[src/rtl/aes_pkg.sv]
// rtl/aes_pkg.sv - shared state encoding and block width for the AES CTR stream front end

package aes_pkg;

    localparam int AES_BLK_W = 128;

    typedef enum logic [2:0] {
        S_IDLE   = 3'd0,
        S_READY  = 3'd1,
        S_ISSUE  = 3'd2,
        S_WAIT   = 3'd3,
        S_OUTPUT = 3'd4,
        S_ALARM  = 3'd5
    } state_e;

endpackage

[src/rtl/ctr_inc.sv]
// rtl/ctr_inc.sv - increment of the low counter bits with wrap indication

module ctr_inc #(
    parameter int CTR_W = 32
) (
    input  logic [CTR_W-1:0] ctr_i,
    output logic [CTR_W-1:0] ctr_o,
    output logic             wrap_o
);

    assign ctr_o  = ctr_i + CTR_W'(1);
    assign wrap_o = &ctr_i;

endmodule

[src/rtl/aes_ctr_stream.sv]
// rtl/aes_ctr_stream.sv - CTR-mode stream wrapper driving the AES-128 encryptor one block at a time

module aes_ctr_stream
    import aes_pkg::*;
#(
    parameter int CTR_W     = 32,
    parameter int MAX_RETRY = 2,
    parameter int TIMEOUT   = 255,
    parameter int CNT_W     = 16
) (
    input  logic                 clk,
    input  logic                 rst_n,
    input  logic                 cfg_load,
    input  logic [AES_BLK_W-1:0] cfg_key,
    input  logic [AES_BLK_W-1:0] cfg_iv,
    input  logic                 in_valid,
    output logic                 in_ready,
    input  logic [AES_BLK_W-1:0] in_data,
    output logic                 out_valid,
    input  logic                 out_ready,
    output logic [AES_BLK_W-1:0] out_data,
    output logic                 aes_start,
    output logic [AES_BLK_W-1:0] aes_key,
    output logic [AES_BLK_W-1:0] aes_block,
    input  logic                 aes_busy,
    input  logic                 aes_done,
    input  logic [AES_BLK_W-1:0] aes_ct,
    input  logic                 aes_fault,
    output logic                 alarm,
    output logic                 ctr_wrapped,
    output logic [CNT_W-1:0]     blk_count
);

    localparam int RW = (MAX_RETRY > 0) ? $clog2(MAX_RETRY + 1) : 1;
    localparam int TW = (TIMEOUT > 0) ? $clog2(TIMEOUT + 1) : 1;

    state_e               state_q, state_d;
    logic [AES_BLK_W-1:0] key_q, key_d;
    logic [AES_BLK_W-1:0] ctr_q, ctr_d;
    logic [AES_BLK_W-1:0] data_q, data_d;
    logic [AES_BLK_W-1:0] out_data_q, out_data_d;
    logic [RW-1:0]        retry_q, retry_d;
    logic [TW-1:0]        timer_q, timer_d;
    logic                 wrapped_q, wrapped_d;
    logic [CNT_W-1:0]     blk_q, blk_d;

    logic [CTR_W-1:0]     ctr_lo_inc;
    logic                 ctr_lo_wrap;

    ctr_inc #(.CTR_W(CTR_W)) u_ctr_inc (
        .ctr_i  (ctr_q[CTR_W-1:0]),
        .ctr_o  (ctr_lo_inc),
        .wrap_o (ctr_lo_wrap)
    );

    always_ff @(posedge clk) begin
        if (!rst_n) begin
            state_q    <= S_IDLE;
            key_q      <= '0;
            ctr_q      <= '0;
            data_q     <= '0;
            out_data_q <= '0;
            retry_q    <= '0;
            timer_q    <= '0;
            wrapped_q  <= 1'b0;
            blk_q      <= '0;
        end else begin
            state_q    <= state_d;
            key_q      <= key_d;
            ctr_q      <= ctr_d;
            data_q     <= data_d;
            out_data_q <= out_data_d;
            retry_q    <= retry_d;
            timer_q    <= timer_d;
            wrapped_q  <= wrapped_d;
            blk_q      <= blk_d;
        end
    end

    always_comb begin
        state_d    = state_q;
        key_d      = key_q;
        ctr_d      = ctr_q;
        data_d     = data_q;
        out_data_d = out_data_q;
        retry_d    = retry_q;
        timer_d    = timer_q;
        wrapped_d  = wrapped_q;
        blk_d      = blk_q;
        in_ready   = 1'b0;
        aes_start  = 1'b0;

        case (state_q)
            S_IDLE, S_READY: begin
                if (cfg_load) begin
                    key_d     = cfg_key;
                    ctr_d     = cfg_iv;
                    blk_d     = '0;
                    wrapped_d = 1'b0;
                    state_d   = S_READY;
                end else if (state_q == S_READY) begin
                    in_ready = ~wrapped_q;
                    if (in_valid && !wrapped_q) begin
                        data_d  = in_data;
                        retry_d = '0;
                        state_d = S_ISSUE;
                    end
                end
            end
            S_ISSUE: begin
                if (!aes_busy) begin
                    aes_start = 1'b1;
                    timer_d   = '0;
                    state_d   = S_WAIT;
                end
            end
            S_WAIT: begin
                timer_d = timer_q + TW'(1);
                if (aes_done) begin
                    if (!aes_fault) begin
                        out_data_d            = data_q ^ aes_ct;
                        ctr_d[CTR_W-1:0]      = ctr_lo_inc;
                        wrapped_d             = wrapped_q | ctr_lo_wrap;
                        blk_d                 = blk_q + CNT_W'(1);
                        state_d               = S_OUTPUT;
                    end else if (retry_q == RW'(MAX_RETRY)) begin
                        state_d = S_ALARM;
                    end else begin
                        // Re-encrypt the same counter; the faulted keystream is discarded.
                        retry_d = retry_q + RW'(1);
                        state_d = S_ISSUE;
                    end
                end else if (timer_q == TW'(TIMEOUT)) begin
                    state_d = S_ALARM;
                end
            end
            S_OUTPUT: begin
                if (out_ready) begin
                    state_d = S_READY;
                end
            end
            S_ALARM: begin
                state_d = S_ALARM;
            end
            default: begin
                state_d = S_IDLE;
            end
        endcase
    end

    assign out_valid   = (state_q == S_OUTPUT);
    assign alarm       = (state_q == S_ALARM);
    assign out_data    = out_data_q;
    assign aes_key     = key_q;
    assign aes_block   = ctr_q;
    assign ctr_wrapped = wrapped_q;
    assign blk_count   = blk_q;

endmodule

[config.mk]
export PLATFORM = asap7
export DESIGN_NAME = aes_ctr_stream
export DESIGN_NICKNAME = d
export VERILOG_FILES = /design/src/rtl/aes_pkg.sv /design/src/rtl/ctr_inc.sv /design/src/rtl/aes_ctr_stream.sv
export SDC_FILE = /design/constraint.sdc
export NUM_CORES = 1
export LEC_CHECK = 0
export BUFFER_PORTS_ARGS = -buffer_cell BUFx2_ASAP7_75t_R
export CAP_MARGIN = 20
export CORE_UTILIZATION = 45
export CORNER = WC
export CTS_BUF_LIST = BUFx8_ASAP7_75t_R
export DETAILED_ROUTE_END_ITERATION = 10
export PLACE_DENSITY_LB_ADDON = 0.08
export SYNTH_ARGS = -nofsm -noshare
export SYNTH_HDL_FRONTEND = slang
export SYNTH_HIERARCHICAL = 1
export SYNTH_MINIMUM_KEEP_SIZE = 0
export SYNTH_SLANG_ARGS = --single-unit
[constraint.sdc]
# times in ps, capacitances in fF
create_clock -name clk -period 520 [get_ports clk]
set_clock_uncertainty 5 [all_clocks]
set_input_delay 78 -clock clk [delete_from_list [all_inputs] [get_ports clk]]
set_output_delay 78 -clock clk [all_outputs]
set_load 10 [all_outputs]
==> impl_summary.txt, run 1 <==
----------------------------------------------------
[Run status]
  Status ... finished, final reports clean

[GRT]
  Overall routing resource usage ... 0.121
  Overall overflow remaining after global route ... 0
  Maximum number of pins on one net before global-route repair ... 87
  Wire length of the first global-routing pass ... around 15,000 um
  Via count of the first global-routing pass ... about 27,000

[Die]
  Starting density of the core ... 0.455
  I/O pin count ... about 930
  Die outline area ... 971 sq um
  Core Region ... ~840 sq um
  Placement row count ... 107
  Floorplan die width ... 31.2 um
  Die Span Y ... 31.2 um

[Clock tree]
  Setup Buffers After CTS ... 0
  Root Buffer Master ... BUFx8_ASAP7_75t_R
  Clock network latency to the later pin of the worst-skew pair ... between 100 and 150 ps
  Clock buffer depth ... 3
  CTS tree ... done
  Clk slew on worst S/H paths ... 22 ps
  Deepest level of the CTS H-tree ... 3
  Sinks on Clock Net ... around 540
  TritonCTS buffer count ... between 70 and 80

[Pwr]
  Power per unit of standard cell area ... 8290 nW/um^2
  Overall power of the completed layout ... 3790 uW
  Worst supply voltage drop on vdd ... 2570 uV
  Reported leakage power ... 5.92 uW

[Critical path]
  Type of the worst setup path ... register to register
  Element type at the critical path start ... register
  Nature of the critical path endpoint ... register
  Data arrival time of the critical path ... approximately 600 ps
  Crit path required time ... 634 ps
  Maximum fanout encountered on the critical timing path ... 7

[Hold path]
  Hold/Removal Path Class ... input pin to register

[Layout]
  Final standard cell area without fillers ... 457 sq um
  Fillers ... 4,529
  Fraction of layout cells with a size suffix above 1 ... 0.578
  Area occupied by multi-input gates ... 155 sq um
  Layout net count ... 4,329
  Number of antenna cells inserted ... 0
  P&R area growth vs syn ... 19.5%
  Reg area ... approximately 160 sq um

[Timing]
  Final worst path period share ... 0.967
  Maximum achievable frequency ... approximately 2000 MHz
  Setup repair after global routing missed its margin ... no
  Pins Over Slew Limit ... 0
  Final Setup Violations ... 0
  Final Hold Violating Endpoints ... 0
  Slew at the pin with the worst max-slew slack ... 165 ps
  Clock period minus worst slack ... approximately 500 ps
  Max-slew headroom ... 0.483

[Route]
  Vias after detailed routing ... 28,100
  Post-route ant nets ... 0
  First-pass iteration count of the detailed router ... 4
  Number of DRC violations after detailed-routing iteration 0 ... 697
  Final Routed Wirelength ... 10,200 um
  Vias/cell ... 6.80
  Routed wirelength normalized by instance count ... 2.47 um
  Number of design rule violations left after detail routing ... 0

[Yosys]
  Part of the Yosys area used for sequential elements ... 0.413
  Share of the synthesized area in the top cell type ... 0.413
  Post-synthesis average cell area ... 0.124 sq um
  Most area-consuming cells after synthesis ... DFFHQNx1_ASAP7_75t_R 41%, OA211x2_ASAP7_75t_R 16%, BUFx2_ASAP7_75t_R 13%
  Yosys warns ... 33
  Number of different library cells in the post-synthesis netlist ... 32
  Post-synth top area cell ... DFFHQNx1_ASAP7_75t_R
  Net Count, Synth ... 3,612
  Flip-flop and latch count after synthesis ... 542
  Netlist area before placement ... 383 sq um
  Cells after Synth ... about 3,100

[Job]
  Number of max-capacitance violations reported ... 0

[Placement]
  Count of port buffers added during placement ... 924
  Final HPWL DP ... 7800 um
  DP Area ... 414 sq um
  Global placer's final weighted congestion ... 0.604

----------------------------------------------------
[through the flow]
stage,hold slack [ps],worst slack (ps),std cells,setup TNS (ps),utilization
finish,15.3,17.2,4127,0,0.544
global route,3.48,3.68,4127,0,0.544
CTS,5.96,9.46,4127,0,0.544
detailed placement,98.8,23.4,3651,0,0.493
global placement,97.0,23.9,3651,0,0.493
floorplan,92.8,-15.0,3092,-66.9,-
[cell families (layout without fill, tap and decap cells)]
logic type / after synthesis / in the layout / share of synthesized area
AO/OA/AOI/OAI: 589 / 589 / 0.176
buffers and inverters: 1118 / 1885 / 0.183
XOR/XNOR: 164 / 164 / 0.0688
AND/OR/NAND/NOR: 679 / 679 / 0.159
flip-flops: 542 / 542 / 0.413
[layout make-up]
class,instances,area share
tap,268,0.0171
clock inverter,39,0.00580
inverter,416,0.0411
sequential,542,0.346
timing repair buffer,1346,0.220
clock buffer,84,0.0321
multi-input combinational,1432,0.338
[worst max-delay path, stage by stage, from the launching register on]
cell	delay [ps]
DFFHQNx1_ASAP7_75t_R	96
INVx3_ASAP7_75t_R	27
AND4x2_ASAP7_75t_R	64
AND4x2_ASAP7_75t_R	75
AND5x1_ASAP7_75t_R	69
XOR2x2_ASAP7_75t_R	42
AND2x2_ASAP7_75t_R	30
AO21x1_ASAP7_75t_R	32
OA211x2_ASAP7_75t_R	48
[state kept, by name, summed over array words and instances, names as in the netlist]
signal	cells
out_data	128
data_q	128
blk_count	16
state_q	3
timer_q	8
aes_block	128
ctr_wrapped	1
retry_q	2
aes_key	128
[routing by layer]
metal / vias up / global-route usage / wire length [um]
M3: 1885 / 0.223 / 4360
M4: 689 / 0.0635 / 1330
M1: 10900 / - / -
M5: 4 / 0.0585 / 844
M7: - / 0 / 0
M6: 0 / 0 / 3
M2: 14600 / 0.256 / 3680
[cells in the mapped netlist (all sizes together)]
library cell	count
AND2	48
AND3	41
AND4	16
AND5	10
AO21	41
AOI21	1
AOI211	2
AOI221	1
BUF	702
DFFHQN	542
INV	416
NAND2	525
NOR2	5
NOR3	2
OA21	16
OA211	523
OAI21	5
OR2	2
OR3	18
OR4	9
OR5	3
XNOR2	7
XOR2	157
[final timing paths]
path | slack (ps) | cells after the start | from | to
worst max-delay path | 17 | 8 | aes_block[2] | aes_block[24]
worst min-delay path | 15 | 3 | cfg_key[54] | aes_key[54]
worst max register to register | 17 | 8 | aes_block[2] | aes_block[24]
worst min register to register | 99 | 2 | timer_q[2] | timer_q[2]
[repair_timing]
item / 4_1_cts / 5_1_grt
hold buffers: 353 / 0
endpoints found under the hold margin: 353 / 0
resized for setup: 0 / 2
setup endpoints to repair: 0 / 2
[power breakdown]
group | switching, uW | internal [uW] | total, uW
Clock | 361 | 442 | 804
Sequential | 121 | 1290 | 1410
Combinational | 1000 | 572 | 1580
[cells in the final DEF, fill, tap and decap left out, types with 2 or more instances in the layout]
cell type / n
OR5x1_ASAP7_75t_R: 2
BUFx3_ASAP7_75t_R: 9
OR3x1_ASAP7_75t_R: 17
BUFx8_ASAP7_75t_R: 85
NOR2x1_ASAP7_75t_R: 5
XNOR2x2_ASAP7_75t_R: 7
BUFx5_ASAP7_75t_R: 17
AND4x1_ASAP7_75t_R: 11
BUFx6f_ASAP7_75t_R: 20
AND5x2_ASAP7_75t_R: 3
OA211x2_ASAP7_75t_R: 523
AND3x1_ASAP7_75t_R: 41
BUFx2_ASAP7_75t_R: 1299
INVx1_ASAP7_75t_R: 419
CKINVDCx6p67_ASAP7_75t_R: 2
AND2x2_ASAP7_75t_R: 48
OAI21x1_ASAP7_75t_R: 5
AOI211x1_ASAP7_75t_R: 2
OR2x2_ASAP7_75t_R: 2
NAND2x1_ASAP7_75t_R: 524
INVx4_ASAP7_75t_R: 5
OR4x1_ASAP7_75t_R: 9
OA21x2_ASAP7_75t_R: 16
XOR2x2_ASAP7_75t_R: 156
INVx2_ASAP7_75t_R: 15
AO21x1_ASAP7_75t_R: 41
AND5x1_ASAP7_75t_R: 7
INVx3_ASAP7_75t_R: 12
AND4x2_ASAP7_75t_R: 5
NOR3x1_ASAP7_75t_R: 2
DFFHQNx1_ASAP7_75t_R: 542
No activity file was read; power rests on OpenSTA's default activity.
==> run 2: changes to the inputs <==
==> constraint.sdc (replaced) <==
# times in ps, capacitances in fF
create_clock -name clk -period 520 [get_ports clk]
set_clock_uncertainty 5 [all_clocks]
set_input_delay 52 -clock clk [delete_from_list [all_inputs] [get_ports clk]]
set_output_delay 52 -clock clk [all_outputs]
set_load 10 [all_outputs]
==> run 2 against run 1 <==
Global-route usage rose by 0.31 points; cell count is 9.1% higher; highest routed layer unchanged; total power hardly changed; critical path depth did not move; register-to-register slack is essentially flat; fmax hardly changed; hold slack worse by 4.5 ps; final area grew 5.6%.
==> impl_summary.txt, run 2 (synthesis results as in run 1) <==
----------------------------------------------------
[Clock tree]
  Clock network latency to the later pin of the worst-skew pair ... 128 ps (was 133 ps)
  TritonCTS buffer count ... 70 (was 71)
  Clk slew on worst S/H paths ... 21 ps (was 22 ps)
  Root Buffer Master ... BUFx8_ASAP7_75t_R (unchanged)
  Deepest level of the CTS H-tree ... 3 (unchanged)
  CTS tree ... done (unchanged)
  Clock buffer depth ... 3 (unchanged)
  Sinks on Clock Net ... 542 (unchanged)

[Critical path]
  Slowest stage cell on the critical path ... DFFHQNx1_ASAP7_75t_R (unchanged)
  Delay-heaviest family, CP ... simple AND/OR/NAND/NOR gates (unchanged)
  R2R cell count ... 8 (unchanged)
  Worst path buffer plus inverter count ... 1 (unchanged)
  Worst stage delay on the critical path ... 90 ps (was 96 ps)
  Element type at the critical path start ... register (unchanged)
  Flop2flop setup slack ... 17 ps (about the same)
  Maximum fanout encountered on the critical timing path ... 7 (unchanged)
  Nature of the critical path endpoint ... register (unchanged)
  Worst path cell trace ... INVx3 > AND4x2 > AND4x2 > AND5x1 > XOR2x2 > AND2x2 > AO21x1 > OA211x2 (unchanged)
  Logic depth of the worst path, buffers included ... 8 (unchanged)
  Crit path required time ... 631 ps (was 634 ps)
  Data arrival time of the critical path ... 614 ps (was 617 ps)
  Critical path's most frequent cell ... AND4x2_ASAP7_75t_R (unchanged)
  Type of the worst setup path ... register to register (unchanged)

[Timing]
  Worst path setup slack after routing ... 17.3 ps (was 17.2 ps)
  Maximum achievable frequency ... 1990 MHz (about the same)
  Final worst path period share ... 0.967 (about the same)
  Clock period minus worst slack ... 503 ps (about the same)
  Final Hold Violating Endpoints ... 0 (unchanged)
  Final Setup Violations ... 0 (unchanged)
  Setup Total Neg Slack ... 0 ps (unchanged)
  Slew at the pin with the worst max-slew slack ... 192 ps (was 165 ps)
  Max-slew headroom ... 0.399 (was 0.483)
  Setup repair after global routing missed its margin ... no (unchanged)
  Pins Over Slew Limit ... 0 (unchanged)

[Route]
  Post-route ant nets ... 0 (unchanged)
  Final Routed Wirelength ... 10,400 um (was 10,200 um)
  M2 Wirelength ... 3570 um (was 3680 um)
  Vias/cell ... 6.58 (was 6.80)
  M3 wire length ... 4560 um (was 4360 um)
  Vias after detailed routing ... 29,600 (was 28,100)
  Routed wirelength normalized by instance count ... 2.32 um (was 2.47 um)
  Total M4 wirelength after detailed routing ... 1460 um (was 1330 um)
  Number of design rule violations left after detail routing ... 0 (unchanged)
  First-pass iteration count of the detailed router ... 4 (unchanged)
  Number of DRC violations after detailed-routing iteration 0 ... 621 (was 697)

[Pwr]
  Overall power of the completed layout ... 3790 uW (about the same)
  Power per unit of standard cell area ... 7840 nW/um^2 (was 8290 nW/um^2)
  Reported leakage power ... 6.22 uW (was 5.92 uW)
  Worst supply voltage drop on vdd ... 2560 uV (was 2570 uV)

[GRT]
  Via count of the first global-routing pass ... 28,100 (was 26,600)
  Maximum number of pins on one net before global-route repair ... 97 (was 87)
  Overall overflow remaining after global route ... 0 (unchanged)
  Overall routing resource usage ... 0.124 (was 0.121)
  Wire length of the first global-routing pass ... 15,300 um (was 14,900 um)

[Die]
  Core Region ... 841 sq um (unchanged)
  Die outline area ... 971 sq um (unchanged)
  Die Span Y ... 31.2 um (unchanged)
  Placement row count ... 107 (unchanged)
  Floorplan die width ... 31.2 um (unchanged)
  Starting density of the core ... 0.455 (unchanged)
  I/O pin count ... 925 (unchanged)

[Placement]
  Worst setup timing slack at the placement stage ... 23.1 ps (was 23.4 ps)
  DP Area ... 413 sq um (was 414 sq um)
  Final HPWL DP ... 7710 um (was 7800 um)
  Count of port buffers added during placement ... 924 (unchanged)
  Global placer's final weighted congestion ... 0.602 (was 0.604)

[Layout]
  P&R area growth vs syn ... 26.2% (was 19.5%)
  Number of antenna cells inserted ... 0 (unchanged)
  Final standard cell area without fillers ... 483 sq um (was 457 sq um)
  Fraction of layout cells with a size suffix above 1 ... 0.615 (was 0.578)
  Top library cells by usage in the layout, fill and taps aside ... 1,689 x BUFx2_ASAP7_75t_R, 542 x DFFHQNx1_ASAP7_75t_R, 524 x NAND2x1_ASAP7_75t_R, 523 x OA211x2_ASAP7_75t_R, 421 x INVx1_ASAP7_75t_R (was 1,299 x BUFx2_ASAP7_75t_R, 542 x DFFHQNx1_ASAP7_75t_R, 524 x NAND2x1_ASAP7_75t_R, 523 x OA211x2_ASAP7_75t_R, 419 x INVx1_ASAP7_75t_R)
  Layout net count ... 4,711 (was 4,329)
  Most common library cell in the layout ignoring fill and taps ... BUFx2_ASAP7_75t_R (unchanged)

[Hold path]
  Hold-critical path depth ... 4 (was 3)
  Hold/Removal Path Class ... input pin to register (unchanged)

[Job]
  Number of max-capacitance violations reported ... 0 (unchanged)

[Run status]
  Status ... finished, final reports clean (unchanged)

----------------------------------------------------
run 2: cell types whose count changed in the layout (fill, tap and decap cells not counted), sizes merged:
cell,delta
CKINVDC,-2
INV,-1
BUF,+378
run 2: final cells by class:
cell class / instances / area, sq um
clock buffers: 79 / 13.8
clock inverters: 36 / 1.75
fillers: 4501 / 358
well taps: 268 / 7.81
multi-input cells: 1432 / 155
repair buffers: 1729 / 128
inverters: 416 / 18.8
flip-flops and latches: 542 / 158
run 2: metal layers:
| metal | up-vias | global-route usage | share of wire |
|---|---|---|---|
| M6 | 0 | 0 | 0.00019 |
| M5 | 4 | 0.0593 | 0.081 |
| M1 | 11700 | - | - |
| M2 | 15200 | 0.255 | 0.34 |
| M7 | - | 0 | 0 |
| M3 | 2025 | 0.232 | 0.44 |
| M4 | 676 | 0.0685 | 0.14 |
run 2: per-stage QoR:
step	utilization	instances	hold WS, ps
after floorplan	-	3092	71.7
after global placement	0.491	3640	97.0
after detailed placement	0.491	3640	98.7
after CTS	0.574	4493	0.144
after global routing	0.574	4502	0.164
final	0.574	4502	10.8
run 2: power breakdown:
group	switching, uW	total [uW]	internal [uW]	leakage, uW
registers	122	1410	1290	1.44
logic	1010	1620	600	4.50
clock network	348	761	412	0.278
run 2: path summary, 6_finish.rpt:
check / from / to
worst max-delay path: aes_block[1] / aes_block[24]
worst max register to register: aes_block[1] / aes_block[24]
worst min-delay path: aes_ct[0] / out_data[0]
worst min register to register: timer_q[6] / timer_q[6]
run 2: what timing repair did:
| item | CTS | global route |
|---|---|---|
| endpoints found under the setup margin | 0 | 1 |
| gates resized for setup | 0 | 0 |
| setup buffers | 0 | 1 |
| hold buffers | 738 | 8 |
| hold endpoints to repair | 385 | 8 |
run 2: worst reg2reg max path: cells and delay by family, from the launching register on:
family	cells	stage delay (ps)
simple gates	4	242
flops	1	90
compound gates	2	81
xor+xnor	1	42
buf+inv	1	31
==> run 3: changes to the inputs <==
- CORE_AREA: not set -> 1 1 30.9 31.1
- CORE_UTILIZATION: 45 -> not set
- DIE_AREA: not set -> 0 0 31.9 32.1
==> run 3 against run 2 <==
Combinational power is essentially flat; final area is 1.2% higher; core utilization shrank 2.8 points; clock power rose by 15%; fmax increased by 0.79%.
==> impl_summary.txt, run 3 (synthesis results as in run 1) <==
----------------------------------------------------
[Critical path]
  Maximum fanout encountered on the critical timing path ... 7 (unchanged)
  Worst stage delay on the critical path ... 98 ps (was 90 ps)
  Element type at the critical path start ... register (unchanged)
  Data arrival time of the critical path ... 611 ps (was 614 ps)
  Type of the worst setup path ... register to register (unchanged)
  Worst path cell trace ... INVx4 > AND4x2 > AND4x2 > AND5x1 > XOR2x2 > AND2x2 > AO21x1 > OA211x2 (was INVx3 > AND4x2 > AND4x2 > AND5x1 > XOR2x2 > AND2x2 > AO21x1 > OA211x2)
  Flop2flop setup slack ... 21 ps (was 17 ps)
  Crit path required time ... 632 ps (was 631 ps)
  Slowest stage cell on the critical path ... DFFHQNx1_ASAP7_75t_R (unchanged)
  Worst R2R Start ... aes_block[0] (was aes_block[1])
  Reg2Reg Capture Point ... aes_block[24] (unchanged)
  R2R cell count ... 8 (unchanged)
  Worst path buffer plus inverter count ... 1 (unchanged)
  Nature of the critical path endpoint ... register (unchanged)
  Critical path's most frequent cell ... AND4x2_ASAP7_75t_R (unchanged)
  Delay-heaviest family, CP ... simple AND/OR/NAND/NOR gates (unchanged)

[Route]
  Post-route ant nets ... 0 (unchanged)
  Number of DRC violations after detailed-routing iteration 0 ... 664 (was 621)
  Vias/cell ... 6.54 (was 6.58)
  Number of design rule violations left after detail routing ... 0 (unchanged)
  First-pass iteration count of the detailed router ... 4 (unchanged)
  Routed wirelength normalized by instance count ... 2.32 um (about the same)
  Vias after detailed routing ... 29,800 (was 29,600)
  Final Routed Wirelength ... 10,600 um (was 10,400 um)

[Clock tree]
  Post-CTS sizing ... 0 (unchanged)
  Setup Buffers After CTS ... 0 (unchanged)
  Clk slew on worst S/H paths ... 22 ps (was 21 ps)
  Deepest level of the CTS H-tree ... 3 (unchanged)
  Root Buffer Master ... BUFx8_ASAP7_75t_R (unchanged)
  Clock network latency to the later pin of the worst-skew pair ... 128 ps (about the same)
  Sinks on Clock Net ... 542 (unchanged)
  TritonCTS buffer count ... 71 (was 70)
  Clock buffer depth ... 3 (unchanged)
  CTS tree ... done (unchanged)

[GRT]
  Via count of the first global-routing pass ... 28,400 (was 28,100)
  Maximum number of pins on one net before global-route repair ... 113 (was 97)
  Overall routing resource usage ... 0.120 (was 0.124)
  Overall overflow remaining after global route ... 0 (unchanged)
  Wire length of the first global-routing pass ... 15,500 um (was 15,300 um)

[Job]
  Number of max-capacitance violations reported ... 0 (unchanged)

[Timing]
  Final Setup Violations ... 0 (unchanged)
  Max-slew headroom ... 0.323 (was 0.399)
  Worst-case hold slack ... 11.4 ps (was 10.8 ps)
  Final worst path period share ... 0.959 (was 0.967)
  Slew at the pin with the worst max-slew slack ... 217 ps (was 192 ps)
  Pins Over Slew Limit ... 0 (unchanged)
  Clock period minus worst slack ... 499 ps (was 503 ps)
  Maximum achievable frequency ... 2000 MHz (was 1990 MHz)
  Worst path setup slack after routing ... 21.2 ps (was 17.3 ps)
  Setup repair after global routing missed its margin ... no (unchanged)
  Final Hold Violating Endpoints ... 0 (unchanged)

[Run status]
  Status ... finished, final reports clean (unchanged)

[Layout]
  Reg area ... 158 sq um (unchanged)
  Fillers ... 4,800 (was 4,501)
  Area occupied by multi-input gates ... 155 sq um (unchanged)
  Fraction of layout cells with a size suffix above 1 ... 0.620 (was 0.615)
  Most common library cell in the layout ignoring fill and taps ... BUFx2_ASAP7_75t_R (unchanged)
  Layout net count ... 4,742 (was 4,711)
  P&R area growth vs syn ... 27.7% (was 26.2%)
  Top library cells by usage in the layout, fill and taps aside ... 1,715 x BUFx2_ASAP7_75t_R, 542 x DFFHQNx1_ASAP7_75t_R, 524 x NAND2x1_ASAP7_75t_R, 523 x OA211x2_ASAP7_75t_R, 414 x INVx1_ASAP7_75t_R (was 1,689 x BUFx2_ASAP7_75t_R, 542 x DFFHQNx1_ASAP7_75t_R, 524 x NAND2x1_ASAP7_75t_R, 523 x OA211x2_ASAP7_75t_R, 421 x INVx1_ASAP7_75t_R)
  Number of antenna cells inserted ... 0 (unchanged)

[Die]
  Die outline area ... 1020 sq um (was 971 sq um)
  Die Span Y ... 32.1 um (was 31.2 um)
  I/O pin count ... 925 (unchanged)
  Floorplan die width ... 31.9 um (was 31.2 um)
  Placement row count ... 111 (was 107)
  Starting density of the core ... 0.428 (was 0.455)
  Core Region ... 895 sq um (was 841 sq um)

[Pwr]
  Worst supply voltage drop on vdd ... 2770 uV (was 2560 uV)
  Reported leakage power ... 6.34 uW (was 6.22 uW)
  Power per unit of standard cell area ... 7980 nW/um^2 (was 7840 nW/um^2)
  Overall power of the completed layout ... 3900 uW (was 3790 uW)

[Placement]
  Global placer's final weighted congestion ... 0.592 (was 0.602)
  Count of port buffers added during placement ... 924 (unchanged)
  Final HPWL DP ... 7850 um (was 7710 um)
  Worst setup timing slack at the placement stage ... 24.8 ps (was 23.1 ps)

[Hold path]
  Hold path startpoint ... aes_ct[95] (was aes_ct[0])
  Hold-critical path depth ... 4 (unchanged)
  Hold/Removal Path Class ... input pin to register (unchanged)
  Hold Crit Endpoint ... out_data[95] (was out_data[0])

----------------------------------------------------
## run 3: per-layer routing
metal	track usage	routed length, um	part of all wire	vias to the layer above
M3	0.221	4580	0.43	1989
M4	0.0654	1500	0.14	679
M5	0.0572	826	0.078	8
M7	0.000595	6	0.00057	-
M6	0	0	0	2
M2	0.249	3670	0.35	15400
M1	-	-	-	11700
## run 3: where the power goes
group          internal (uW)  switching (uW)  total [uW]
clock network            511             360         872
logic                    603            1010        1620
registers               1290             125        1410
## run 3: area by class of cell
type                    instances  share of cell area
inverters                     416              0.0384
repair buffers               1759               0.267
clock buffers                  99              0.0354
multi-input cells            1432               0.317
well taps                     278              0.0166
clock inverters                30             0.00307
flip-flops and latches        542               0.323
## run 3: per-stage QoR
step                      TNS [ps]  utilization  instance area [sq um]  instances
final                            0        0.546                    489       4556
after global routing             0        0.546                    489       4556
after CTS                        0        0.545                    488       4546
after detailed placement         0        0.463                    414       3659
after global placement           0        0.463                    414       3659
after floorplan              -66.9            -                    383       3092
## run 3: what timing repair did
action | in CTS | in global routing
endpoints found under the setup margin | 0 | 0
endpoints found under the hold margin | 408 | 10
hold buffers | 758 | 10
## run 3: worst reg2reg max path, stage by stage (launching register included)
cell and delay [ps]:
DFFHQNx1_ASAP7_75t_R 98, INVx4_ASAP7_75t_R 29, AND4x2_ASAP7_75t_R 60, AND4x2_ASAP7_75t_R 74, AND5x1_ASAP7_75t_R 69, XOR2x2_ASAP7_75t_R 42
AND2x2_ASAP7_75t_R 30, AO21x1_ASAP7_75t_R 32, OA211x2_ASAP7_75t_R 48
## run 3: how the worst max path moves through the flow
stage	startpoint	to	slack [ps]	cells after the start
finish	aes_block[0]	aes_block[24]	21	8
global route	aes_block[1]	aes_block[24]	11	8
CTS	aes_block[1]	aes_block[24]	19	8
detailed placement	aes_block[8]	aes_block[19]	25	8
global placement	aes_block[8]	aes_block[19]	26	8
floorplan	aes_block[7]	aes_block[31]	-15	9
